File: src/rtl/conv_window_gen_pkg.sv
// Shared defaults and FSM encoding for the 3x3 window generator.
package conv_window_gen_pkg;

  localparam int PIXEL_DATA_SIZE = 8;
  localparam int IMG_W_DEF       = 8;
  localparam int IMG_H_DEF       = 8;

  // state    | meaning
  // S_IDLE   | no pixel of the current frame accepted yet
  // S_FILL   | filling line buffers, no complete window yet
  // S_STREAM | every accept at row>=2, col>=2 emits a window
  // S_DRAIN  | last pixel taken, waiting for the final window to be consumed
  typedef enum logic [1:0] {
    S_IDLE   = 2'd0,
    S_FILL   = 2'd1,
    S_STREAM = 2'd2,
    S_DRAIN  = 2'd3
  } state_t;

endpackage

File: src/rtl/conv_window_gen_line_buf.sv
// One-line pixel delay: dout is the pixel written DEPTH enables earlier.
module conv_window_gen_line_buf
  import conv_window_gen_pkg::*;
#(
  parameter int DATA_W = PIXEL_DATA_SIZE,
  parameter int DEPTH  = IMG_W_DEF
) (
  input  logic                     clk,
  input  logic                     en,
  input  logic signed [DATA_W-1:0] din,
  output logic signed [DATA_W-1:0] dout
);

  logic signed [DATA_W-1:0] mem_q [DEPTH];
  logic signed [DATA_W-1:0] mem_d [DEPTH];

  always_comb begin
    mem_d = mem_q;
    if (en) begin
      mem_d[0] = din;
      for (int i = 1; i < DEPTH; i++) mem_d[i] = mem_q[i-1];
    end
  end

  // Storage is deliberately unreset; it is always refilled before use.
  always_ff @(posedge clk) begin
    mem_q <= mem_d;
  end

  assign dout = mem_q[DEPTH-1];

endmodule

File: src/rtl/conv_window_gen.sv
// Raster pixel stream in, every valid 3x3 window out (row-major win0..win8).
module conv_window_gen
  import conv_window_gen_pkg::*;
#(
  parameter int DATA_W = PIXEL_DATA_SIZE,
  parameter int IMG_W  = IMG_W_DEF,
  parameter int IMG_H  = IMG_H_DEF
) (
  input  logic                     clk,
  input  logic                     rst,
  input  logic                     in_valid,
  output logic                     in_ready,
  input  logic signed [DATA_W-1:0] in_pix,
  output logic                     win_valid,
  input  logic                     win_ready,
  output logic signed [DATA_W-1:0] win0,
  output logic signed [DATA_W-1:0] win1,
  output logic signed [DATA_W-1:0] win2,
  output logic signed [DATA_W-1:0] win3,
  output logic signed [DATA_W-1:0] win4,
  output logic signed [DATA_W-1:0] win5,
  output logic signed [DATA_W-1:0] win6,
  output logic signed [DATA_W-1:0] win7,
  output logic signed [DATA_W-1:0] win8,
  output logic                     frame_done
);

  localparam int CW = $clog2(IMG_W);
  localparam int RW = $clog2(IMG_H);
  localparam logic [CW-1:0] COL_LAST = CW'(IMG_W - 1);
  localparam logic [RW-1:0] ROW_LAST = RW'(IMG_H - 1);
  localparam logic [CW-1:0] COL_TWO  = CW'(2);
  localparam logic [RW-1:0] ROW_TWO  = RW'(2);

  state_t state_q, state_d;
  logic [CW-1:0] col_q, col_d;
  logic [RW-1:0] row_q, row_d;
  logic win_valid_q, win_valid_d;
  logic signed [DATA_W-1:0] hist_q [6];
  logic signed [DATA_W-1:0] hist_d [6];
  logic signed [DATA_W-1:0] win_q  [9];
  logic signed [DATA_W-1:0] win_d  [9];
  logic signed [DATA_W-1:0] nw     [9];
  logic signed [DATA_W-1:0] tap0, tap1;
  logic accept, consume, emit, last_pix;

  assign in_ready = (state_q != S_DRAIN) && (!win_valid_q || win_ready);
  assign accept   = in_valid && in_ready;
  assign consume  = win_valid_q && win_ready;
  assign emit     = accept && (row_q >= ROW_TWO) && (col_q >= COL_TWO);
  assign last_pix = (row_q == ROW_LAST) && (col_q == COL_LAST);

  conv_window_gen_line_buf #(.DATA_W(DATA_W), .DEPTH(IMG_W)) u_line0 (
    .clk  (clk),
    .en   (accept),
    .din  (in_pix),
    .dout (tap0)
  );

  conv_window_gen_line_buf #(.DATA_W(DATA_W), .DEPTH(IMG_W)) u_line1 (
    .clk  (clk),
    .en   (accept),
    .din  (tap0),
    .dout (tap1)
  );

  // hist holds the two rightmost window columns; the leftmost is never needed again.
  always_comb begin
    nw[0] = hist_q[0]; nw[1] = hist_q[1]; nw[2] = tap1;
    nw[3] = hist_q[2]; nw[4] = hist_q[3]; nw[5] = tap0;
    nw[6] = hist_q[4]; nw[7] = hist_q[5]; nw[8] = in_pix;
  end

  always_comb begin
    state_d     = state_q;
    col_d       = col_q;
    row_d       = row_q;
    hist_d      = hist_q;
    win_d       = win_q;
    win_valid_d = win_valid_q;

    if (accept) begin
      if (col_q == COL_LAST) begin
        col_d = '0;
        row_d = (row_q == ROW_LAST) ? '0 : row_q + RW'(1);
      end else begin
        col_d = col_q + CW'(1);
      end
      for (int i = 0; i < 3; i++) begin
        hist_d[2*i]   = nw[3*i+1];
        hist_d[2*i+1] = nw[3*i+2];
      end
    end

    // A load in the same cycle as a consume takes priority.
    if (emit) begin
      win_d       = nw;
      win_valid_d = 1'b1;
    end else if (consume) begin
      for (int i = 0; i < 9; i++) win_d[i] = '0;
      win_valid_d = 1'b0;
    end

    case (state_q)
      S_IDLE:   if (accept) state_d = S_FILL;
      S_FILL:   if (accept && row_q == ROW_TWO && col_q == COL_TWO) state_d = S_STREAM;
      S_STREAM: if (accept && last_pix) state_d = S_DRAIN;
      S_DRAIN:  if (consume) state_d = S_IDLE;
      default:  state_d = S_IDLE;
    endcase
  end

  always_ff @(posedge clk or negedge rst) begin
    if (!rst) begin
      state_q     <= S_IDLE;
      col_q       <= '0;
      row_q       <= '0;
      win_valid_q <= 1'b0;
      for (int i = 0; i < 6; i++) hist_q[i] <= '0;
      for (int i = 0; i < 9; i++) win_q[i]  <= '0;
    end else begin
      state_q     <= state_d;
      col_q       <= col_d;
      row_q       <= row_d;
      win_valid_q <= win_valid_d;
      hist_q      <= hist_d;
      win_q       <= win_d;
    end
  end

  assign win_valid  = win_valid_q;
  assign frame_done = (state_q == S_DRAIN) && consume;
  assign win0 = win_q[0];
  assign win1 = win_q[1];
  assign win2 = win_q[2];
  assign win3 = win_q[3];
  assign win4 = win_q[4];
  assign win5 = win_q[5];
  assign win6 = win_q[6];
  assign win7 = win_q[7];
  assign win8 = win_q[8];

endmodule

File: config.mk
export PLATFORM = ihp-sg13g2
export DESIGN_NAME = conv_window_gen
export DESIGN_NICKNAME = d
export VERILOG_FILES = /design/src/rtl/conv_window_gen_pkg.sv /design/src/rtl/conv_window_gen_line_buf.sv /design/src/rtl/conv_window_gen.sv
export SDC_FILE = /design/constraint.sdc
export NUM_CORES = 1
export LEC_CHECK = 0
export BUFFER_PORTS_ARGS = -buffer_cell sg13g2_buf_4
export CORE_MARGIN = 35
export CORE_UTILIZATION = 40
export CTS_CLUSTER_SIZE = 5
export DETAILED_ROUTE_END_ITERATION = 16
export HOLD_SLACK_MARGIN = 0.02
export PLACE_DENSITY_LB_ADDON = 0.08
export SYNTH_ARGS = -nofsm -noshare
export SYNTH_HDL_FRONTEND = slang
export SYNTH_SLANG_ARGS = --single-unit
File: constraint.sdc
create_clock -name clk -period 1.7 [get_ports clk]
set_clock_uncertainty 0.05 [all_clocks]
set_input_delay 0.17 -clock clk [delete_from_list [all_inputs] [get_ports clk]]
set_output_delay 0.17 -clock clk [all_outputs]
set_load 0.01 [all_outputs]
==> results.md, run 1 <==
* Status: finished clean
* Min-delay src: col_q[2]
* Netlist cell types at 25
* Global-route wire length before repair at between 40000 and 50000 µm
* Clock latency at the later pin of the worst-skew pair at between 0.3 and 0.4 ns
* Die extent in x at roughly 290 µm
* Diode count at 0
* RR Endpoint: win3[0]
* Fraction of layout instances using a drive strength above 1 at between 10% and 20%
* YS warnings at 1
* Placement Rows at between 50 and 60
* Grt total ovfl at 0
* CTS tree: done
* Postcts setup bufs at 0
* Vias per cell at roughly 5.5
* Initial Utilization at slightly above 40%
* Cells after synthesis at ~650
* Worst-path maximum fanout at 8
* Vias in the first global route at 6272
* Well Taps at 0
* Pwr per Cell Area at 1060 nW/µm²
* Total CTS buffers at just over 60
* Fmax at approximately 0.63 GHz
* Post-Route WL at about 29000 µm
* Final Max Tran Viols at 0
* Reg-to-reg startpoint: state_q[0]
* Core area at 45600 µm²
* Die Ht at between 200 and 300 µm
* Setup repair after global routing missed its margin: no
* Hold Vio Cnt, Final at 0
* Worst slew margin at around 90%
* GP Congestion at between 0.5 and 0.6
* IO Count at 87
* Setup Viol. Count Final at 0
* Hold Crit Class: register to register
* Total Nets Final at around 1000
* Max Cap Viol at 0
* Total negative slack at 0 ns
* Area Growth Syn to Fin at 28.7%
* Crit share post-route at 93.8%
* Reg2reg setup slack at about 0.25 ns
* Most frequent cells in the layout: dfrbpq_1 (257), mux2_1 (248), tiehi (128)
* Cell Area, Synth at about 19000 µm²
* Die area at 81600 µm²
* Crit path cell chain: dlygate4sd3_1 -> buf_4 -> nand2b_1 -> nand3_1 -> nor3_2 -> buf_2 -> buf_1 -> mux2_1
* Post-cts sizing count at 0
* Synth Flop Type: dfrbpq_1
* Final Critical Period at roughly 1.6 ns
* Num Clock Sinks at 257
* Largest cells by area after synthesis: dfrbpq_1 (68%), mux2_1 (24%), and2_1 (3.6%)
* Clock tree buffer depth at 3
* Syn Area/Cell at 28.5 µm²
* R2R depth at 6
* Initial antenna violation count at 0
* Max-fanout violation count at 0
* Max stage delay on crit path at around 0.37 ns
* # hold bufs at CTS at 11
* IO buf count at 86
* GRT Overall Usage at under 10%
* Fill count at between 2000 and 2500
* Register area share after synthesis at ~68%
* Setup crit end: win3[0]
* Max H-tree Level at 3
* Crit. Startpoint: win_ready
* Clk pin slew, worst setup/hold paths at 0.02 ns
* Hpwl dp at approximately 22000 µm
* Placed cell areas at 21000 µm²
* Commonest non-fill, non-tap cell in the layout: dfrbpq_1
* Final instance area at between 20000 and 25000 µm²
* Vias at roughly 5500
* Worst-Margin Slew at 0.254 ns
* Largest net degree at the start of global routing at 9
* Routed len/inst at 29.5 µm
* Slowest CP cell: dlygate4sd3_1
* Peak VDD IR at roughly 0.010 V
* TritonRoute pass-1 iters at 4
* Setup CP Type: input pin to register
* P_leak at roughly 1.6 µW
* Dominant cell type by area after synthesis: dfrbpq_1
* Clk root buf: buf_8
* CP arrival at 1.75 ns
* Crit path launch type: input pin
* Critical Path RT at 1.85 ns
* Drc violations at 0
* CP Capture Type: register
* Initial DRC count at between 150 and 200
* Detail Route Antenna Nets at 0
* #FFs+latches synth at about 260
* Post-synth top area share at between 60 and 70%
cell families (layout without fill, tap and decap cells):
kind of cell	after synthesis	count (layout)	synth area share, %
flip-flops	257	257	67.6
multiplexers	248	248	24.2
AND/OR/NAND/NOR	100	100	4.92
buffers and inverters	38	247	2.57
XOR/XNOR	6	6	0.468
AO/OA/AOI/OAI	3	3	0.175
other	1	128	0.0390
sequential cells by signal (all words and copies together), names as in the netlist, 3 cells and up:
signal,flops
u_line0.mem_q,56
u_line1.mem_q,56
hist_q,48
u_line0.dout,8
u_line1.dout,8
win0,8
win1,8
win2,8
win3,8
win4,8
win5,8
win6,8
win7,8
win8,8
col_q,3
row_q,3
worst min-delay path by stage:
| stage | endpoint | depth (start not counted) |
|---|---|---|
| global route | row_q[2] | 1 |
| global placement | col_q[2] | 1 |
| detailed placement | col_q[2] | 1 |
| CTS | col_q[2] | 1 |
| floorplan | col_q[0] | 0 |
| finish | col_q[2] | 1 |
where the power goes:
group          switching, µW  internal, µW
Sequential              1150         12200
Combinational           1560          3180
Clock                   2050          5170
Total                   4760         20500
per-stage QoR:
stage | power (µW) | setup slack, ns | hold WS (ns) | utilization [%] | std cells
after global routing | 26400 | 0.0403 | 0.267 | 52.5 | 989
final | 25300 | 0.105 | 0.252 | 52.5 | 989
after floorplan | 16400 | 0.589 | 0.217 | - | 780
after CTS | 25600 | 0.0961 | 0.251 | 52.5 | 989
after global placement | 18100 | 0.223 | 0.245 | 46.0 | 912
after detailed placement | 18200 | 0.163 | 0.246 | 46.0 | 912
critical path: cells and delay by family:
family / cells / cell delay [ns]
AND/OR/NAND/NOR: 3 / 0.48
buffers and inverters: 4 / 0.89
multiplexers: 1 / 0.21
layer usage:
metal / track usage, % / up-vias / part of all wire, % / wire [µm]
Metal5: 0 / - / 0 / 0
Metal4: 0 / 0 / 0.12 / 36
Metal3: 8.04 / 12 / 46 / 13400
Metal2: 11.3 / 2395 / 54 / 15800
Metal1: - / 3046 / - / -
final cells by class:
type                            instances  area, µm²  share of cell area [%]
Multi-Input combinational cell        357       5540                    23.1
Tie cell                              128        929                    3.88
Inverter                                1       5.44                  0.0227
Sequential cell                       257      12600                    52.6
Timing Repair Buffer                  180       2110                    8.81
Clock buffer                           66       2780                    11.6
cell usage after synthesis, types with 2 or more instances:
| master | n |
|---|---|
| dfrbpq_1 | 257 |
| xor2_1 | 2 |
| mux2_1 | 248 |
| and2_1 | 73 |
| buf_8 | 8 |
| nor2_1 | 5 |
| xnor2_1 | 4 |
| nand2_1 | 5 |
| buf_2 | 13 |
| buf_4 | 7 |
| nand3_1 | 2 |
| nand4_1 | 2 |
| nor2b_1 | 5 |
| and3_1 | 3 |
| buf_1 | 9 |
(Power assumes the default switching activity.)
==> inputs of run 2 (changes only) <==
--- a/config.mk
+++ b/config.mk
@@ -12,6 +12,7 @@
 export DETAILED_ROUTE_END_ITERATION = 16
 export HOLD_SLACK_MARGIN = 0.02
 export PLACE_DENSITY_LB_ADDON = 0.08
+export RECOVER_POWER = 50
 export SYNTH_ARGS = -nofsm -noshare
 export SYNTH_HDL_FRONTEND = slang
 export SYNTH_SLANG_ARGS = --single-unit
==> run 2 against run 1 <==
Effect of this change:
- cell count unchanged
- worst hold slack got worse by 0.0017 ns
- global-route usage unchanged
- die area unchanged
- critical endpoint unchanged
- total power decreased by 1.9%
==> results.md, run 2 (synthesis gave the netlist of run 1 again) <==
* Detail Route Antenna Nets at 0
* Slowest CP cell: dlygate4sd3_1
* Setup CP Type: input pin to register
* CP arrival at ~1.8 ns
* Worst-path maximum fanout at 8
* IO Count at 87
* Hold Vio Cnt, Final at 0
* Num Clock Sinks at roughly 260
* DR WL Metal3 at approximately 13000 µm
* Diode count at 0
* Initial DRC count at about 140
* Clock network power share at between 20 and 30%
* Final Critical Period at 1.61 ns
* Grt total ovfl at 0
* Setup Viol. Count Final at 0
* Die extent in x at 286 µm
* Hpwl dp at around 22000 µm
* Post-Route WL at approximately 30000 µm
* Core area at ~46000 µm²
* TritonRoute pass-1 iters at 4
* Clock tree buffer depth at 3
* Setup repair after global routing missed its margin: no
* Metal4 Wirelength at around 26 µm
* Seq pwr share at 53.6%
* Placement Rows at 56
* Pwr per Cell Area at ~1100 nW/µm²
* Comb pwr share at approximately 17%
* Kind of cell adding the most delay to the critical path: buffers and inverters
* GRT Overall Usage at ~4.8%
* Die Ht at between 200 and 300 µm
* Routed len/inst at 29.5 µm
* Final Max Tran Viols at 0
* Fraction of layout instances using a drive strength above 1 at 9.30%
* CTS tree: done
* Well Taps at 0
* Vias in the first global route at ~6300
* Peak VDD IR at between 0.01 and 0.015 V
* Metal2 Wirelength at around 16000 µm
* Crit share post-route at approximately 94%
* Vias per cell at about 5.5
* Crit path launch type: input pin
* Max-fanout violation count at 0
* Sw Share at about a fifth
* Bufs and invs on worst path at 4
* Postcts setup bufs at 0
* Most frequent cells in the layout: dfrbpq_1 (257), mux2_1 (248), buf_1 (144)
* Hold Crit Class: register to register
* Vias at between 5000 and 6000
* IO buf count at 86
* Total negative slack at 0 ns
* Switch Pwr at 4700 µW
* Critical Path RT at 1.85 ns
* Max stage delay on crit path at roughly 0.37 ns
* Total CTS buffers at 61
* Clk pin slew, worst setup/hold paths at 0.02 ns
* Largest net degree at the start of global routing at 9
* P_leak at 1.58 µW
* Clk root buf: buf_8
* Initial Utilization at 40.8%
* Global-route wire length before repair at between 40000 and 50000 µm
* Drc violations at 0
* Total power at 24800 µW
* Max Cap Viol at 0
* Area Growth Syn to Fin at 25.5%
* Die area at around 82000 µm²
* Initial antenna violation count at 0
* Worst slew margin at ~90%
* Fill count at 2389
* Internal power at 20100 µW
* Max H-tree Level at 3
* CP Capture Type: register
* Clock latency at the later pin of the worst-skew pair at 0.32 ns
* Crit path cell chain: dlygate4sd3_1 -> buf_4 -> nand2b_1 -> nand3_1 -> nor3_2 -> buf_2 -> buf_1 -> mux2_1
* Total Nets Final at 998
* Fmax at approximately 0.62 GHz
* GP Congestion at between 0.5 and 0.6
* Status: finished clean
* Largest regs: u_line0.mem_q x56, u_line1.mem_q x56, hist_q x48
* Worst-Margin Slew at 0.254 ns
* Commonest non-fill, non-tap cell in the layout: dfrbpq_1
run 2: final cells by class:
cell class | count | area, µm² | area share [%]
Clock buffer | 66 | 2780 | 11.9
Tie cell | 128 | 929 | 3.98
Sequential cell | 257 | 12600 | 53.9
Timing Repair Buffer | 180 | 1520 | 6.51
Inverter | 1 | 5.44 | 0.0233
Multi-Input combinational cell | 357 | 5540 | 23.7
run 2: worst paths after layout:
kind,start,to,slack [ns],cells past startpoint
max,win_ready,win3[0],0.09,8
min,col_q[2],col_q[2],0.25,1
max reg2reg,state_q[0],win3[0],0.24,6
min reg2reg,col_q[2],col_q[2],0.25,1
max in group asynchronous,rst,win8[3],0.51,4
min in group asynchronous,rst,win0[6],0.53,2
run 2: through the flow:
stage                     worst slack [ns]  instance area (µm²)  std cells  hold slack, ns  utilization [%]
after floorplan                      0.589                19500        780           0.217                -
after global placement               0.223                21000        912           0.245             46.0
after detailed placement             0.163                21000        912           0.246             46.0
after CTS                           0.0961                23900        989           0.251             52.5
after global routing                0.0228                23400        989           0.267             51.2
final                               0.0943                23400        989           0.250             51.2
run 2: what timing repair did:
action	in CTS	in global routing
hold buffers	11	0
resized for setup	0	0
endpoints found under the hold margin	27	0
run 2: worst reg2reg max path: cells and delay by family (launching register included):
kind                   cells  stage delay [ns]
muxes                      1             0.21
and+or+nand+nor            3             0.47
buffers and inverters      2             0.41
DFF                        1             0.20
run 2: power by group through the flow:
stage / Combinational, µW / Clock (µW) / Sequential [µW]
detailed placement: 4800 / 0 / 13400
global placement: 4740 / 0 / 13400
floorplan: 3330 / 0 / 13000
global route: 4760 / 7570 / 13600
CTS: 4860 / 7310 / 13400
finish: 4300 / 7210 / 13300
run 2: routing by layer:
metal | GRT usage, % | share of wire [%]
Metal2 | 11.3 | 54
Metal3 | 8.04 | 46
Metal4 | 0 | 0.089
Metal5 | 0 | 0
==> inputs of run 3 (changes only) <==
--- a/config.mk
+++ b/config.mk
@@ -12,7 +12,7 @@
 export DETAILED_ROUTE_END_ITERATION = 16
 export HOLD_SLACK_MARGIN = 0.02
 export PLACE_DENSITY_LB_ADDON = 0.08
-export RECOVER_POWER = 50
+export RECOVER_POWER = 100
 export SYNTH_ARGS = -nofsm -noshare
 export SYNTH_HDL_FRONTEND = slang
 export SYNTH_SLANG_ARGS = --single-unit
==> run 3 against run 2 <==
Effect of this change:
- sequential power about the same
- fmax shrank 1.9%
- worst hold slack is the same
- first-iteration DRC count shrank 2.8%
- global-route usage did not move
==> results.md, run 3 (synthesis gave the netlist of run 1 again) <==
* Vias in the first global route at approximately 6300
* Num Clock Sinks at approximately 260
* Clock network power share at 29.1%
* Commonest non-fill, non-tap cell in the layout: dfrbpq_1
* Worst slew margin at 89.9%
* Fraction of layout instances using a drive strength above 1 at between 8 and 9%
* CTS tree: done
* Peak VDD IR at about 0.01 V
* Area Growth Syn to Fin at 25.4%
* CP arrival at 1.79 ns
* Crit-path most repeated cell: buf_1
* Post-Route WL at about 30000 µm
* IO Count at 87
* GP Congestion at roughly 0.51
* Slowest CP cell: dlygate4sd3_1
* Largest net degree at the start of global routing at 9
* Setup Viol. Count Final at 0
* Well Taps at 0
* Global-route wire length before repair at ~45000 µm
* Routed len/inst at 29.5 µm
* Crit path cell chain: dlygate4sd3_1 -> buf_4 -> nand2b_1 -> nand3_1 -> nor3_2 -> buf_1 -> buf_1 -> mux2_1
* Hold Crit Class: register to register
* Total CTS buffers at 61
* Largest regs: u_line0.mem_q x56, u_line1.mem_q x56, hist_q x48
* Worst-Margin Slew at between 0.2 and 0.3 ns
* Final WS setup at 0.0639 ns
* Setup CP Type: input pin to register
* IO buf count at 86
* Core area at 45600 µm²
* Final Critical Period at 1.64 ns
* Crit path launch type: input pin
* Clock latency at the later pin of the worst-skew pair at roughly 0.32 ns
* Total Nets Final at approximately 1000
* Final Max Tran Viols at 0
* Switch Pwr at 4700 µW
* Critical Path RT at 1.85 ns
* Detail Route Antenna Nets at 0
* TritonRoute pass-1 iters at 4
* Placement Rows at 56
* DP Worst Slack at between 0.15 and 0.2 ns
* Die Ht at roughly 290 µm
* Crit share post-route at between 90% and 100%
* Comb pwr share at 17.3%
* Drc violations at 0
* GRT Overall Usage at 4.76%
* CP Capture Type: register
* Most frequent cells in the layout: dfrbpq_1 (257), mux2_1 (248), buf_1 (148)
* Vias at 5460
* Max H-tree Level at 3
* Clk root buf: buf_8
* Setup repair after global routing missed its margin: no
* Post-cts sizing count at 0
* P_leak at approximately 1.6 µW
* Internal power at about 20000 µW
* Initial antenna violation count at 0
* Seq pwr share at between 50% and 60%
* Total power at about 25000 µW
* Fmax at roughly 0.61 GHz
* Hpwl dp at between 20000 and 25000 µm
* Sw Share at between 10% and 20%
* Max-fanout violation count at 0
* Total negative slack at 0 ns
* Initial Utilization at between 40% and 50%
* Finished Core Util at between 50% and 60%
* Clock tree buffer depth at 3
* Kind of cell adding the most delay to the critical path: buffers and inverters
* Vias per cell at 5.52
* Die area at between 80000 and 90000 µm²
* Bufs and invs on worst path at 4
* Worst-path maximum fanout at 8
* Reg2reg setup slack at around 0.21 ns
* Clk pin slew, worst setup/hold paths at around 0.02 ns
* Pwr per Cell Area at approximately 1100 nW/µm²
* Hold Vio Cnt, Final at 0
* Status: finished clean
* Max Cap Viol at 0
* Diode count at 0
* Max stage delay on crit path at roughly 0.37 ns
* Initial DRC count at roughly 140
* Grt total ovfl at 0
* Die extent in x at about 290 µm
run 3: per-stage QoR:
| step | std cells | cell area, µm² | hold WS (ns) |
|---|---|---|---|
| floorplan | 780 | 19500 | 0.217 |
| global placement | 912 | 21000 | 0.245 |
| detailed placement | 912 | 21000 | 0.246 |
| CTS | 989 | 23900 | 0.251 |
| global route | 989 | 23300 | 0.267 |
| finish | 989 | 23300 | 0.250 |
run 3: worst paths after layout:
path                            start       end  cells past startpoint
max                         win_ready   win1[4]                      8
min in group asynchronous         rst   win0[6]                      2
max in group asynchronous         rst   win8[3]                      4
min                          col_q[2]  col_q[2]                      1
min reg2reg                  col_q[2]  col_q[2]                      1
max reg2reg                state_q[0]   win1[4]                      6
run 3: per-layer routing:
metal	wire length [µm]	up-vias	global-route usage, %
Metal1	-	3045	-
Metal2	15800	2407	11.3
Metal3	13300	8	8.04
Metal4	26	0	0
Metal5	0	-	0
run 3: power by group through the flow:
stage	clock [µW]	sequential, µW	combinational, µW
2_1_floorplan	0	13000	3330
3_5_place_dp	0	13400	4800
3_3_place_gp	0	13400	4740
4_1_cts	7310	13400	4860
6_report	7210	13300	4290
5_1_grt	7570	13600	4750
run 3: area by class of cell:
class	count	area, µm²
flip-flops and latches	257	12600
repair buffers	180	1510
inverters	1	5.44
fillers	2393	22300
tie cells	128	929
multi-input cells	357	5540
clock buffers	66	2780
run 3: what timing repair did:
action                                 CTS  global route
endpoints found under the hold margin   27             0
hold buffers                            11             0
setup buffers                            0             0
run 3: worst register-to-register path: stages (launching register included):
cell and delay, ns:
dfrbpq_1 0.20, nand2_1 0.09, nand3_1 0.17, nor3_2 0.20
buf_1 0.22, buf_1 0.24, mux2_1 0.21
